File: config.mk
export PLATFORM = asap7
export DESIGN_NAME = column_sum_controller
export DESIGN_NICKNAME = d
export VERILOG_FILES = /design/src/rtl/column_sum_pkg.sv /design/src/rtl/column_sum_result_reg.sv /design/src/rtl/column_sum_controller.sv
export SDC_FILE = /design/constraint.sdc
export NUM_CORES = 1
export LEC_CHECK = 0
export BUFFER_PORTS_ARGS = -buffer_cell BUFx2_ASAP7_75t_R
export CELL_PAD_IN_SITES_DETAIL_PLACEMENT = 1
export CELL_PAD_IN_SITES_GLOBAL_PLACEMENT = 1
export CORE_ASPECT_RATIO = 0.6
export CORE_MARGIN = 2
export CORE_UTILIZATION = 43
export CORNER = WC
export CTS_CLUSTER_DIAMETER = 15
export DETAILED_ROUTE_END_ITERATION = 8
export PLACE_DENSITY = 0.91
export SLEW_MARGIN = 20
export SYNTH_ARGS = -nofsm -noshare
export SYNTH_HDL_FRONTEND = slang
export SYNTH_SLANG_ARGS = --single-unit
File: constraint.sdc
# times in ps, capacitances in fF
create_clock -name clk -period 530 [get_ports clk]
set_input_delay 159 -clock clk [delete_from_list [all_inputs] [get_ports clk]]
set_output_delay 159 -clock clk [all_outputs]
set_load 5 [all_outputs]
File: src/rtl/column_sum_pkg.sv
// Shared types and defaults for the column-sum controller and datapath.
// State encoding plus a column-index width helper.
package column_sum_pkg;

  localparam int DATA_W_DEF = 32;
  localparam int TERMS_DEF  = 3;

  typedef enum logic [2:0] {
    IDLE  = 3'd0,
    FETCH = 3'd1,
    ACCUM = 3'd2,
    CHECK = 3'd3,
    WRITE = 3'd4,
    ERR   = 3'd5
  } state_t;

  function automatic int col_width(input int n);
    return (n > 1) ? $clog2(n) : 1;
  endfunction

endpackage

File: src/rtl/column_sum_result_reg.sv
// Holding register for one column sum and its index.
// Presents the held value on a valid/ready port until accepted.
module column_sum_result_reg
  import column_sum_pkg::*;
#(
  parameter int DATA_W = DATA_W_DEF,
  parameter int COL_W  = 1
) (
  input  logic              clk,
  input  logic              clr,
  input  logic              capture,
  input  logic [DATA_W-1:0] data_in,
  input  logic [COL_W-1:0]  col_in,
  input  logic              set_valid,
  input  logic              ready,
  output logic [DATA_W-1:0] data,
  output logic [COL_W-1:0]  col,
  output logic              valid,
  output logic              fire
);

  assign fire = valid & ready;

  // Capture the sum on request; valid rises on request, falls on handshake.
  always_ff @(posedge clk or posedge clr) begin
    if (clr) begin
      data  <= '0;
      col   <= '0;
      valid <= 1'b0;
    end else begin
      if (capture) begin
        data <= data_in;
        col  <= col_in;
      end
      if (set_valid) begin
        valid <= 1'b1;
      end else if (fire) begin
        valid <= 1'b0;
      end
    end
  end

endmodule

File: src/rtl/column_sum_controller.sv
// Sequencer for the column-sum datapath: fetch, accumulate, check, emit.
// Cross-checks the datapath term counter and reports desync as ERR.
module column_sum_controller
  import column_sum_pkg::*;
#(
  parameter  int DATA_W   = DATA_W_DEF,
  parameter  int NUM_COLS = 8,
  parameter  int TERMS    = TERMS_DEF,
  localparam int COL_W    = col_width(NUM_COLS)
) (
  input  logic              clk,
  input  logic              clr,
  input  logic              start,
  output logic              busy,
  output logic              done,
  output logic              error,
  output logic [COL_W-1:0]  col_addr,
  output logic              fetch_req,
  input  logic              fetch_valid,
  output logic              dp_clr,
  output logic              load_sum,
  input  logic              done_iter,
  input  logic [DATA_W-1:0] sum_out,
  output logic [DATA_W-1:0] result_data,
  output logic [COL_W-1:0]  result_col,
  output logic              result_valid,
  input  logic              result_ready
);

  localparam int K_W = $clog2(TERMS + 1);
  localparam logic [K_W-1:0]   K_LAST   = K_W'(TERMS - 1);
  localparam logic [COL_W-1:0] COL_LAST = COL_W'(NUM_COLS - 1);

  state_t           state_q, state_d;
  logic [COL_W-1:0] col_q, col_d;
  logic [K_W-1:0]   k_q, k_d;
  logic             done_q, done_d;
  logic             capture, set_valid, fire;

  // State, column index, term count and done pulse registers.
  always_ff @(posedge clk or posedge clr) begin
    if (clr) begin
      state_q <= IDLE;
      col_q   <= '0;
      k_q     <= '0;
      done_q  <= 1'b0;
    end else begin
      state_q <= state_d;
      col_q   <= col_d;
      k_q     <= k_d;
      done_q  <= done_d;
    end
  end

  // Next-state and per-state datapath controls.
  always_comb begin
    state_d   = state_q;
    col_d     = col_q;
    k_d       = k_q;
    done_d    = 1'b0;
    dp_clr    = 1'b1;
    fetch_req = 1'b0;
    load_sum  = 1'b0;
    capture   = 1'b0;
    set_valid = 1'b0;
    unique case (state_q)
      IDLE: begin
        if (start) begin
          state_d = FETCH;
          col_d   = '0;
        end
      end
      FETCH: begin
        fetch_req = 1'b1;
        if (fetch_valid) begin
          state_d = ACCUM;
          k_d     = '0;
        end
      end
      ACCUM: begin
        dp_clr   = 1'b0;
        load_sum = 1'b1;
        if (done_iter && (k_q != K_LAST)) begin
          state_d = ERR;
        end else if (k_q == K_LAST) begin
          capture = 1'b1;
          state_d = CHECK;
        end else begin
          k_d = k_q + K_W'(1);
        end
      end
      CHECK: begin
        dp_clr = 1'b0;
        if (done_iter) begin
          set_valid = 1'b1;
          state_d   = WRITE;
        end else begin
          state_d = ERR;
        end
      end
      WRITE: begin
        if (fire) begin
          if (col_q == COL_LAST) begin
            state_d = IDLE;
            done_d  = 1'b1;
          end else begin
            col_d   = col_q + COL_W'(1);
            state_d = FETCH;
          end
        end
      end
      ERR: begin
        if (start) begin
          state_d = FETCH;
          col_d   = '0;
        end
      end
      default: begin
        state_d = IDLE;
      end
    endcase
  end

  assign busy     = (state_q != IDLE) && (state_q != ERR);
  assign error    = (state_q == ERR);
  assign done     = done_q;
  assign col_addr = col_q;

  column_sum_result_reg #(
    .DATA_W (DATA_W),
    .COL_W  (COL_W)
  ) u_result (
    .clk       (clk),
    .clr       (clr),
    .capture   (capture),
    .data_in   (sum_out),
    .col_in    (col_q),
    .set_valid (set_valid),
    .ready     (result_ready),
    .data      (result_data),
    .col       (result_col),
    .valid     (result_valid),
    .fire      (fire)
  );

endmodule
File: asap7_excerpts/config.mk
# Some lines of asap7/config.mk
# A value set with ?= is a default, which the design's own settings replace.
export DONT_USE_CELLS          = *x1p*_ASAP7* *xp*_ASAP7*
export DONT_USE_CELLS          += SDF* ICG*
export IO_PLACER_H             ?= M4
export IO_PLACER_V             ?= M5
export PLACE_DENSITY ?= 0.60
export MIN_ROUTING_LAYER       ?= M2
export MIN_CLK_ROUTING_LAYER   ?= M4
export MAX_ROUTING_LAYER       ?= M7
File: asap7_excerpts/tech.lef
# Some lines of asap7/lef/asap7_tech_1x_201209.lef
LAYER M1
  TYPE ROUTING ;
  DIRECTION VERTICAL ;
  PITCH 0.036 ;
  WIDTH 0.018 ;
END M1
LAYER M2
  TYPE ROUTING ;
  DIRECTION HORIZONTAL ;
  WIDTH 0.018 ;
  PITCH 0.045 0.036 ;
END M2
LAYER M3
  TYPE ROUTING ;
  DIRECTION VERTICAL ;
  PITCH 0.036 ;
  WIDTH 0.018 ;
END M3
LAYER M4
  TYPE ROUTING ;
  DIRECTION HORIZONTAL ;
  PITCH 0.048 ;
  WIDTH 0.024 ;
END M4
LAYER M5
  TYPE ROUTING ;
  DIRECTION VERTICAL ;
  PITCH 0.048 ;
  WIDTH 0.024 ;
END M5
LAYER M6
  TYPE ROUTING ;
  DIRECTION HORIZONTAL ;
  PITCH 0.064 ;
  WIDTH 0.032 ;
END M6
LAYER M7
  TYPE ROUTING ;
  DIRECTION VERTICAL ;
  PITCH 0.064 ;
  WIDTH 0.032 ;
  TYPE ROUTING ;
  DIRECTION VERTICAL ;
END M7
# Some lines of asap7/lef/asap7sc7p5t_28_R_1x_220121a.lef
SITE asap7sc7p5t
  CLASS CORE ;
  SIZE 0.054 BY 0.270 ;
END asap7sc7p5t
File: asap7_excerpts/setRC.tcl
# Some lines of asap7/setRC.tcl
# Resistance in kohm and capacitance in fF, per um of wire. Final timing uses extracted values instead.
set_layer_rc -layer M2 -resistance 4.62311E-02 -capacitance 1.84542E-01
set_layer_rc -layer M3 -resistance 3.63251E-02 -capacitance 1.53955E-01
set_layer_rc -layer M4 -resistance 2.03083E-02 -capacitance 1.89434E-01
set_layer_rc -layer M5 -resistance 1.93005E-02 -capacitance 1.71593E-01
set_layer_rc -layer M6 -resistance 1.18619E-02 -capacitance 1.76146E-01
set_layer_rc -layer M7 -resistance 1.25311E-02 -capacitance 1.47030E-01
set_wire_rc -signal -resistance 3.23151E-02 -capacitance 1.73323E-01
set_wire_rc -clock -resistance 5.13971E-02 -capacitance 1.44549E-01
File: asap7_excerpts/cells.lib
/* An excerpt, not the whole library; the values are those that the flow read. It holds, for a
   selection of cell families, the type with the most instances after synthesis of run 1. Some cells
   of the worst setup path after synthesis of run 1 are included. Delay tables are given for some
   arcs of that path. The other tables are samples, cut to their first index points. Units and
   nominal conditions, the same in each file, are given once. Everything else is left out. */
/* asap7/lib/NLDM/asap7sc7p5t_AO_RVT_SS_nldm_211120.lib.gz */
library (asap7sc7p5t_AO_RVT_SS_nldm_211120) {
  delay_model : table_lookup;
  capacitive_load_unit (1,ff);
  leakage_power_unit : "1pW";
  time_unit : "1ps";
  voltage_unit : "1V";
  nom_temperature : 100;
  nom_voltage : 0.63;
  operating_conditions (PVT_0P63V_100C) {
    process : 1;
    temperature : 100;
    voltage : 0.63;
  }
  cell (AO21x1_ASAP7_75t_R) {
    area : 0.08748;
    leakage_power () {
      value : 1595.57;
    }
    pin (Y) {
      direction : output;
      function : "(A1 * A2) + (B)";
    }
    pin (A1) {
      direction : input;
      capacitance : 0.514506;
      rise_capacitance : 0.514506;
      fall_capacitance : 0.50706;
    }
    pin (A2) {
      direction : input;
      capacitance : 0.528252;
      rise_capacitance : 0.528014;
      fall_capacitance : 0.528252;
    }
    pin (B) {
      direction : input;
      capacitance : 0.529141;
      rise_capacitance : 0.525341;
      fall_capacitance : 0.529141;
    }
  }
}
/* asap7/lib/NLDM/asap7sc7p5t_INVBUF_RVT_SS_nldm_220122.lib.gz */
library (asap7sc7p5t_INVBUF_RVT_SS_nldm_211120) {
  lu_table_template (delay_template_7x7_x1) {
    variable_1 : input_net_transition;
    variable_2 : total_output_net_capacitance;
  }
  cell (BUFx3_ASAP7_75t_R) {
    area : 0.08748;
    pin (Y) {
      direction : output;
      function : "A";
      timing () {
        related_pin : "A";
        timing_sense : positive_unate;
        timing_type : combinational;
        cell_rise (delay_template_7x7_x1) {
          index_1 ("5, 10, 20, 40, 80, 160, 320");
          index_2 ("1.44, 2.88, 5.76, 11.52, 23.04, 46.08, 92.16");
          values ( \
            "21.6123, 25.3873, 32.0785, 44.7256, 69.5331, 118.873, 217.384", \
            "23.3848, 27.1437, 33.8478, 46.5008, 71.3093, 120.657, 219.173", \
            "27.1431, 30.8771, 37.5719, 50.2205, 75.0318, 124.384, 222.905", \
            "33.8486, 37.6256, 44.2903, 56.9299, 81.7746, 131.14, 229.669", \
            "43.5504, 47.4832, 54.324, 67.0602, 91.8163, 141.166, 239.709", \
            "57.0291, 61.3566, 68.4197, 81.1013, 105.991, 155.123, 253.688", \
            "75.1665, 80.082, 87.7301, 100.672, 125.284, 174.562, 273.628" \
          );
        }
      }
    }
    pin (A) {
      direction : input;
      capacitance : 0.587707;
      rise_capacitance : 0.587656;
      fall_capacitance : 0.587707;
    }
  }
  cell (INVx1_ASAP7_75t_R) {
    area : 0.04374;
    leakage_power () {
      value : 707.158;
    }
    pin (Y) {
      direction : output;
      function : "!A";
    }
    pin (A) {
      direction : input;
      capacitance : 0.578766;
      rise_capacitance : 0.578766;
      fall_capacitance : 0.578112;
    }
  }
}
/* asap7/lib/NLDM/asap7sc7p5t_SEQ_RVT_SS_nldm_220123.lib */
library (asap7sc7p5t_SEQ_RVT_SS_nldm_220123) {
  lu_table_template (delay_template_7x7) {
    variable_1 : input_net_transition;
    variable_2 : total_output_net_capacitance;
  }
  power_lut_template (passive_power_template_7x1) {
    variable_1 : input_transition_time;
  }
  cell (DFFASRHQNx1_ASAP7_75t_R) {
    area : 0.37908;
    leakage_power () {
      value : 4004.39;
    }
    pin (QN) {
      direction : output;
      function : "IQN";
      timing () {
        related_pin : "CLK";
        timing_sense : non_unate;
        timing_type : rising_edge;
        cell_fall (delay_template_7x7) {
          index_1 ("5, 10, 20, 40, 80, 160, 320");
          index_2 ("0.72, 1.44, 2.88, 5.76, 11.52, 23.04, 46.08");
          values ( \
            "80.3453, 89.6984, 103.894, 124.444, 157.11, 215.258, 327.35", \
            "82.1774, 91.5516, 105.75, 126.286, 158.988, 217.08, 329.112", \
            "85.879, 95.2297, 109.433, 129.978, 162.66, 220.817, 332.963", \
            "92.7843, 102.134, 116.347, 136.878, 169.595, 227.733, 339.94", \
            "103.8, 113.186, 127.4, 147.952, 180.674, 238.76, 350.848", \
            "119.48, 128.851, 143.06, 163.615, 196.357, 254.443, 366.515", \
            "141.763, 151.05, 165.217, 185.76, 218.484, 276.574, 388.898" \
          );
        }
      }
    }
    pin (CLK) {
      direction : input;
      capacitance : 0.433982;
      rise_capacitance : 0.433982;
      fall_capacitance : 0.433396;
      internal_power () {
        when : "(!D * !RESETN * !SETN * !QN)";
        rise_power (passive_power_template_7x1) {
          index_1 ("5, 10");
          values ( \
            "0.212268, 0.210696" \
          );
        }
      }
    }
    pin (D) {
      direction : input;
      capacitance : 0.527811;
      rise_capacitance : 0.527811;
      fall_capacitance : 0.521693;
    }
    pin (RESETN) {
      direction : input;
      capacitance : 0.704025;
      rise_capacitance : 0.704025;
      fall_capacitance : 0.701066;
    }
    pin (SETN) {
      direction : input;
      capacitance : 1.02641;
      rise_capacitance : 1.02641;
      fall_capacitance : 1.0259;
    }
    ff (IQN,IQNN) {
      clear : "!SETN";
      clocked_on : "CLK";
      next_state : "!D";
      preset : "!RESETN";
    }
  }
}
The excerpt's cells in the synthesized netlist of run 1
- cells by type (cell type ; count ; area of all instances (um^2)):
    INVx1 ; 49 ; 2.143
    DFFASRHQNx1 ; 45 ; 17.059
    AO21x1 ; 41 ; 3.587
    BUFx3 ; 1 ; 0.087
    types not in the excerpt (27) ; 93 ; 9.623
    all cells ; 229 ; 32.499

Cell delays on the worst setup path before layout of run 1
OpenSTA, ideal clock, no wires.
- path kind: reg2out
- clock arrival at the launching flip-flop: 0.0 ps
- arcs (cell type ; arc ; edge in and out ; slew at the input (ps) ; fanout ; output load (fF) ; cell delay (ps)):
    DFFASRHQNx1 ; CLK->QN ; rise->fall ; 0.0 ; 2 ; 1.53 ; 88.7
    INVx1 ; A->Y ; fall->rise ; 45.8 ; 6 ; 3.95 ; 45.7
    AND3x4 ; B->Y ; rise->rise ; 64.6 ; 5 ; 4.34 ; 57.2
    BUFx3 ; A->Y ; rise->rise ; 28.4 ; 10 ; 10.00 ; 49.7
- arrival: 241.3 ps
- data required time: 371.0 ps
- path slack: 129.7 ps

==> results of run 1 <==
[critical path, cell delays in order (launching register included)]
cell,delay (ps)
DFFASRHQNx1,108
BUFx6f,43
INVx3,21
AND3x1,48
BUFx2,49
[report_power, final]
part           internal [W]  leakage [nW]   total (W)  switching, W
clock             0.0000164          12.0   0.0000431     0.0000267
sequential        0.0000424          81.7   0.0000425             0
combinational    0.00000339           437  0.00000870    0.00000488
[registers in the layout (all words and copies together), names as in the netlist]
register,count
done,1
state_q,3
u_result.valid,1
k_q,2
u_result.col,3
u_result.data,32
col_addr,3
[stage by stage]
| step | hold WS, ps | util | instance area, um2 | std cells |
|---|---|---|---|---|
| after floorplan | 117 | - | 34.4 | 273 |
| after CTS | 102 | 0.587 | 42.3 | 407 |
| final | 102 | 0.587 | 42.3 | 407 |
| after global placement | 115 | 0.568 | 40.9 | 393 |
| after global routing | 98.4 | 0.587 | 42.3 | 407 |
| after detailed placement | 118 | 0.568 | 40.9 | 393 |
[cells in the final DEF, fill, tap and decap left out]
cell type / synthesis / final
AND2x2: 3 / 3
AND3x1: 4 / 4
AND3x2: 0 / 1
AND3x4: 1 / 1
AND4x1: 2 / 2
AND4x2: 3 / 3
AND5x1: 3 / 3
AO21x1: 41 / 41
AO21x2: 3 / 3
AO32x1: 1 / 1
AOI21x1: 2 / 2
AOI22x1: 1 / 1
BUFx2: 9 / 86
BUFx3: 1 / 3
BUFx4: 0 / 5
BUFx6f: 2 / 3
DFFASRHQNx1: 45 / 45
INVx1: 49 / 47
INVx2: 1 / 3
INVx3: 1 / 2
INVx5: 0 / 1
NAND2x1: 4 / 4
NAND2x2: 1 / 1
NOR2x1: 1 / 1
OA211x2: 4 / 4
OA21x2: 38 / 38
OA31x2: 1 / 1
OAI22x1: 1 / 1
OR2x2: 1 / 1
OR3x1: 1 / 1
OR5x1: 1 / 1
TIEHIx1: 1 / 45
XNOR2x2: 1 / 1
[kinds of logic after synthesis]
| group | Yosys count |
|---|---|
| AOI/OAI and AO/OA | 92 |
| and+or+nand+nor | 25 |
| DFF | 45 |
| xor gates and xnor gates | 1 |
| buffers and inverters | 65 |
| other | 1 |
[Yosys cell counts]
master / number / share of area
BUFx4f: 2 / 0.0072
AOI22x1: 1 / 0.0045
OAI22x1: 1 / 0.0045
NAND2x1: 4 / 0.011
OA21x2: 38 / 0.12
BUFx2: 9 / 0.020
AND2x2: 3 / 0.0081
OR2x2: 1 / 0.0027
DFFASRHQNx1: 45 / 0.52
BUFx6f: 2 / 0.0090
INVx1: 49 / 0.066
AND4x1: 2 / 0.0063
INVx2: 1 / 0.0018
AND5x1: 3 / 0.011
NAND2x2: 1 / 0.0045
AND4x2: 3 / 0.011
OR5x1: 1 / 0.0036
XNOR2x2: 1 / 0.0049
AND3x1: 4 / 0.011
AO21x2: 3 / 0.0094
OA211x2: 4 / 0.014
AO32x1: 1 / 0.0036
BUFx3: 1 / 0.0027
NOR2x1: 1 / 0.0027
AO21x1: 41 / 0.11
TIEHIx1: 1 / 0.0013
AND3x4: 1 / 0.0063
OR3x1: 1 / 0.0027
AOI21x1: 2 / 0.0072
INVx3: 1 / 0.0022
OA31x2: 1 / 0.0067
[repair_timing]
action                     CTS  global route
pin swaps                    1             0
setup endpoints to repair    4             1
setup buffers                5             0
resized for setup            0             1
cloned                       1             0
[worst max-delay path by stage]
stage                            from        end  slack [ps]  depth (start not counted)
2_1_floorplan  state_q[1]$_DFFE_PP0P_   load_sum         130                          3
3_3_place_gp   state_q[2]$_DFFE_PP0P_   load_sum          74                          2
3_5_place_dp   state_q[2]$_DFFE_PP0P_   load_sum          68                          2
4_1_cts        state_q[1]$_DFFE_PP0P_   load_sum           3                          3
5_1_grt        state_q[0]$_DFFE_PP0P_  fetch_req          10                          4
6_report       state_q[0]$_DFFE_PP0P_  fetch_req          19                          4
[routing by layer]
layer	up-vias	GRT usage	wire [um]
M2	1459	0.148	354
M5	0	0.0217	51
M6	0	0	0
M4	49	0.0319	107
M7	-	0	0
M1	964	-	-
M3	184	0.123	382
[final cells by class]
cell class	count	area [um2]	area share
clock inverter	2	0.175	0.00413
tap	48	1.40	0.0331
sequential	45	17.1	0.403
clock buffer	6	0.583	0.0138
multi-input combinational	119	12.0	0.282
inverter	51	2.30	0.0544
timing repair buffer	91	6.90	0.163
tie	45	1.97	0.0465
==> flow_metrics.env, run 1 <==
export IMPL_status="completed"
export IMPL_root_buffer="BUFx4"
export IMPL_grt_overflow_total=0
export IMPL_cp_data_arrival_time_ps=352
export IMPL_cts_max_level=2
export IMPL_route_detailed_drc=0
export IMPL_clock_fmax_ghz=1.96
export IMPL_path_clk_slew_ps=43
export IMPL_r2r_start="state_q[0]$_DFFE_PP0P_"
export IMPL_period_share=0.965
export IMPL_synthDistinctLibCells=31
export IMPL_seq_area_frac_synth=0.525
export IMPL_synth_compound_area_share=0.280
export IMPL_holdPathEnd="u_result.data[0]$_DFFE_PP0P_"
export IMPL_power_density_nw_per_um2=2230
export IMPL_p_leak_nw=530
export IMPL_core_area_um2=72.1
export IMPL_hp_class="input port to flip-flop"
export IMPL_antenna_cells=0
export IMPL_drive_gt1_frac=0.446
export IMPL_hp_start="sum_out[0]"
export IMPL_cts_buffers=5
export IMPL_first_iter_violations=71
export IMPL_setup_slack_ps=18.8
export IMPL_finalCriticalPeriod_ps=511
export IMPL_grt_setup_unrepaired="false"
export IMPL_final_hold_violation_count=0
export IMPL_maxCapViolations=0
export IMPL_fin_nets=396
export IMPL_dr_pass1_iters=4
export IMPL_n_fill_cell=570
export IMPL_worstPathRequired_ps=371
export IMPL_synth_seq_cells=45
export IMPL_rows=24
export IMPL_synthXorXnorAreaFrac=0.00493
export IMPL_peakVddDrop_mv=1.28
export IMPL_place_ws_ps=68.1
export IMPL_synth_area_um2=32.5
export IMPL_rrSetupSlack_ps=122
export IMPL_p_total_w=0.0000944
export IMPL_slew_violations=0
export IMPL_worstMarginPinSlew_ps=203
export IMPL_finalWeightedCongestion=0.525
export IMPL_vias=2656
export IMPL_worst_r2r_path_depth=6
export IMPL_ant_nets=0
export IMPL_wl_per_cell_um=2.20
export IMPL_grt_usage=0.0664
export IMPL_dp_hpwl_um=658
export IMPL_synth_comb_area_leader="compound AO/OA/AOI/OAI gates"
export IMPL_clk_path_buf_depth=2
export IMPL_fin_skew_ps=6.31
export IMPL_cts_tree="built"
export IMPL_port_buffers=82
export IMPL_cts_hold_buffers_added=0
export IMPL_setup_viol=0
export IMPL_area_growth_pct=30.3
export IMPL_grt_pass1_wl_um=1370
export IMPL_wirelength_um=896
export IMPL_routed_via_density=6.53
export IMPL_path_class="flip-flop to output port"
export IMPL_endpoint_kind="output port"
export IMPL_path_max_fanout=7
export IMPL_max_slew_margin=0.365
export IMPL_ios=83
export IMPL_insertion_delay_ps=83
export IMPL_grt_pass1_vias=2535
export IMPL_fp_dieW_um=15.2
export IMPL_holdPathStages=2
export IMPL_synth_warnings=1
export IMPL_syn_mean_instance_area_um2=0.142
export IMPL_clock_sinks=45
export IMPL_synth_simple_area_share=0.0799
export IMPL_synth_adder_area_share=0
export IMPL_grt_max_degree=37
export IMPL_setup_tns_ps=0
export IMPL_dieHeight_um=10.7
export IMPL_die_area_um2=163
export IMPL_r2r_end="col_addr[0]$_DFFE_PP0P_"
export IMPL_start_util=0.451
export IMPL_startpoint_type="flip-flop"
export IMPL_synthCells=229
(Power assumes the default switching activity.)
==> inputs of run 2 (changes only) <==
Settings changed: MAX_ROUTING_LAYER set to M5.
==> run 2 against run 1 <==
  * Final area increased by 0.24%
  * Critical path depth decreased by 1
  * Flip-flop and latch count unchanged
  * Die area unchanged
  * Utilization increased by 0.14 points
  * Hold slack got worse by 13 ps
  * Wire length decreased by 1.3%
  * Largest cell class unchanged
  * First-iteration DRC count decreased by 62%
  * Clock-buffer cell count increased by 1
  * Maximum frequency increased by 1.3%
==> flow_metrics.env, run 2 (synthesis results as in run 1) <==
export IMPL_grt_usage=0.0858
export IMPL_ios=83
export IMPL_dr_pass1_iters=4
export IMPL_status="completed"
export IMPL_layout_commonest_cell="BUFx2"
export IMPL_maxCapViolations=0
export IMPL_grt_pass1_vias=2460
export IMPL_clock_sinks=45
export IMPL_core_area_um2=72.1
export IMPL_most_common_layout_cells="85 x BUFx2, 47 x INVx1, 45 x DFFASRHQNx1, 45 x TIEHIx1, 41 x AO21x1"
export IMPL_finalInstanceArea_um2=42.4
export IMPL_grt_max_degree=37
export IMPL_port_buffers=82
export IMPL_route_detailed_drc=0
export IMPL_rows=24
export IMPL_worstMarginPinSlew_ps=209
export IMPL_grt_pass1_wl_um=1350
export IMPL_cts_max_level=2
export IMPL_cts_tree="built"
export IMPL_grt_overflow_total=0
export IMPL_cp_data_arrival_time_ps=346
export IMPL_final_hold_violation_count=0
export IMPL_r2r_start="state_q[0]$_DFFE_PP0P_"
export IMPL_power_density_nw_per_um2=2420
export IMPL_routed_via_density=6.42
export IMPL_max_slew_margin=0.347
export IMPL_largest_register="u_result.data"
export IMPL_fp_dieW_um=15.2
export IMPL_finalCriticalPeriod_ps=505
export IMPL_hp_class="input port to async pin"
export IMPL_fin_nets=396
export IMPL_setup_viol=0
export IMPL_wl_per_cell_um=2.17
export IMPL_path_class="flip-flop to output port"
export IMPL_insertion_delay_ps=82
export IMPL_r2r_end="col_addr[0]$_DFFE_PP0P_"
export IMPL_antenna_cells=0
export IMPL_wirelength_um=884
export IMPL_critPathMaxStageDelay_ps=105
export IMPL_grt_setup_unrepaired="false"
export IMPL_finalWeightedCongestion=0.554
export IMPL_path_clk_slew_ps=42
export IMPL_root_buffer="BUFx4"
export IMPL_p_leak_nw=532
export IMPL_peakVddDrop_mv=1.33
export IMPL_vias=2614
export IMPL_cp_cell_sequence="INVx2 -> AND3x4 -> BUFx2"
export IMPL_worst_r2r_path_depth=6
export IMPL_cts_buffers=5
export IMPL_critical_path_top_delay_family="flip-flops"
export IMPL_rrSetupSlack_ps=120
export IMPL_crit_slowest_cell="DFFASRHQNx1"
export IMPL_ant_nets=0
export IMPL_dieHeight_um=10.7
export IMPL_place_ws_ps=70.7
export IMPL_clk_path_buf_depth=2
export IMPL_path_max_fanout=11
export IMPL_dp_hpwl_um=657
export IMPL_n_fill_cell=559
export IMPL_first_iter_violations=27
export IMPL_placed_cell_area_um2=40.9
export IMPL_setup_slack_ps=25.3
export IMPL_clock_fmax_ghz=1.98
export IMPL_worstPathRequired_ps=371
export IMPL_cts_hold_buffers_added=0
export IMPL_startpoint_type="flip-flop"
export IMPL_endpoint_kind="output port"
export IMPL_die_area_um2=163
export IMPL_fin_util=0.589
export IMPL_area_growth_pct=30.6
export IMPL_slew_violations=0
export IMPL_drive_gt1_frac=0.446
export IMPL_largest_reg_flops=32
export IMPL_start_util=0.451
export IMPL_setup_tns_ps=0
export IMPL_fin_skew_ps=5.24
export IMPL_path_buf_inv=2
export IMPL_period_share=0.952
## run 2: changes by cell type in the layout (fill, tap and decap cells not counted)
cell    before  now
INVx5        1    0
BUFx8        0    2
BUFx2       86   85
INVx3        2    1
BUFx3        3    5
BUFx6f       3    1
INVx6        0    1
## run 2: worst max path at each step
stage                                start       end  slack, ps  depth (start not counted)
CTS                 state_q[1]$_DFFE_PP0P_  load_sum          5                          3
global placement    state_q[2]$_DFFE_PP0P_  load_sum         74                          2
finish              state_q[1]$_DFFE_PP0P_  load_sum         25                          3
floorplan           state_q[1]$_DFFE_PP0P_  load_sum        130                          3
global route        state_q[1]$_DFFE_PP0P_  load_sum         12                          3
detailed placement  state_q[2]$_DFFE_PP0P_  load_sum         71                          2
## run 2: final cells by class
cell class,count,area [um2],share of cell area
timing repair buffer,91,6.78,0.160
sequential,45,17.1,0.402
inverter,51,2.30,0.0543
tap,48,1.40,0.0330
tie,45,1.97,0.0464
clock buffer,7,0.860,0.0203
multi-input combinational,119,12.0,0.282
clock inverter,1,0.117,0.00275
## run 2: timing repair
item | in CTS | in global routing
gates resized for setup | 0 | 1
setup buffers | 5 | 0
hold endpoints to repair | 0 | 0
setup endpoints to repair | 4 | 1
gates cloned | 1 | 0
pin swaps | 1 | 0
## run 2: where the power goes
part / switching (W) / total (W) / internal, W / leakage (nW)
registers: 0 / 0.0000425 / 0.0000424 / 81.7
logic: 0.00000490 / 0.00000862 / 0.00000329 / 434
clock network: 0.0000269 / 0.0000514 / 0.0000245 / 17.0
total: 0.0000318 / 0.000103 / 0.0000702 / 532
## run 2: layer usage
| layer | wire (um) | GRT usage | share of wire |
|---|---|---|---|
| M2 | 348 | 0.153 | 0.39 |
| M3 | 369 | 0.117 | 0.42 |
| M4 | 113 | 0.0303 | 0.13 |
| M5 | 53 | 0.0230 | 0.060 |
| M6 | 0 | - | 0 |
| M7 | 0 | - | 0 |
## run 2: stage by stage
step / cells / hold WS [ps] / total power, W
after floorplan: 273 / 117 / 0.0000480
after global placement: 393 / 115 / 0.0000524
after detailed placement: 393 / 118 / 0.0000525
after CTS: 407 / 88.5 / 0.000103
after global routing: 407 / 87.2 / 0.000106
final: 407 / 88.4 / 0.000103
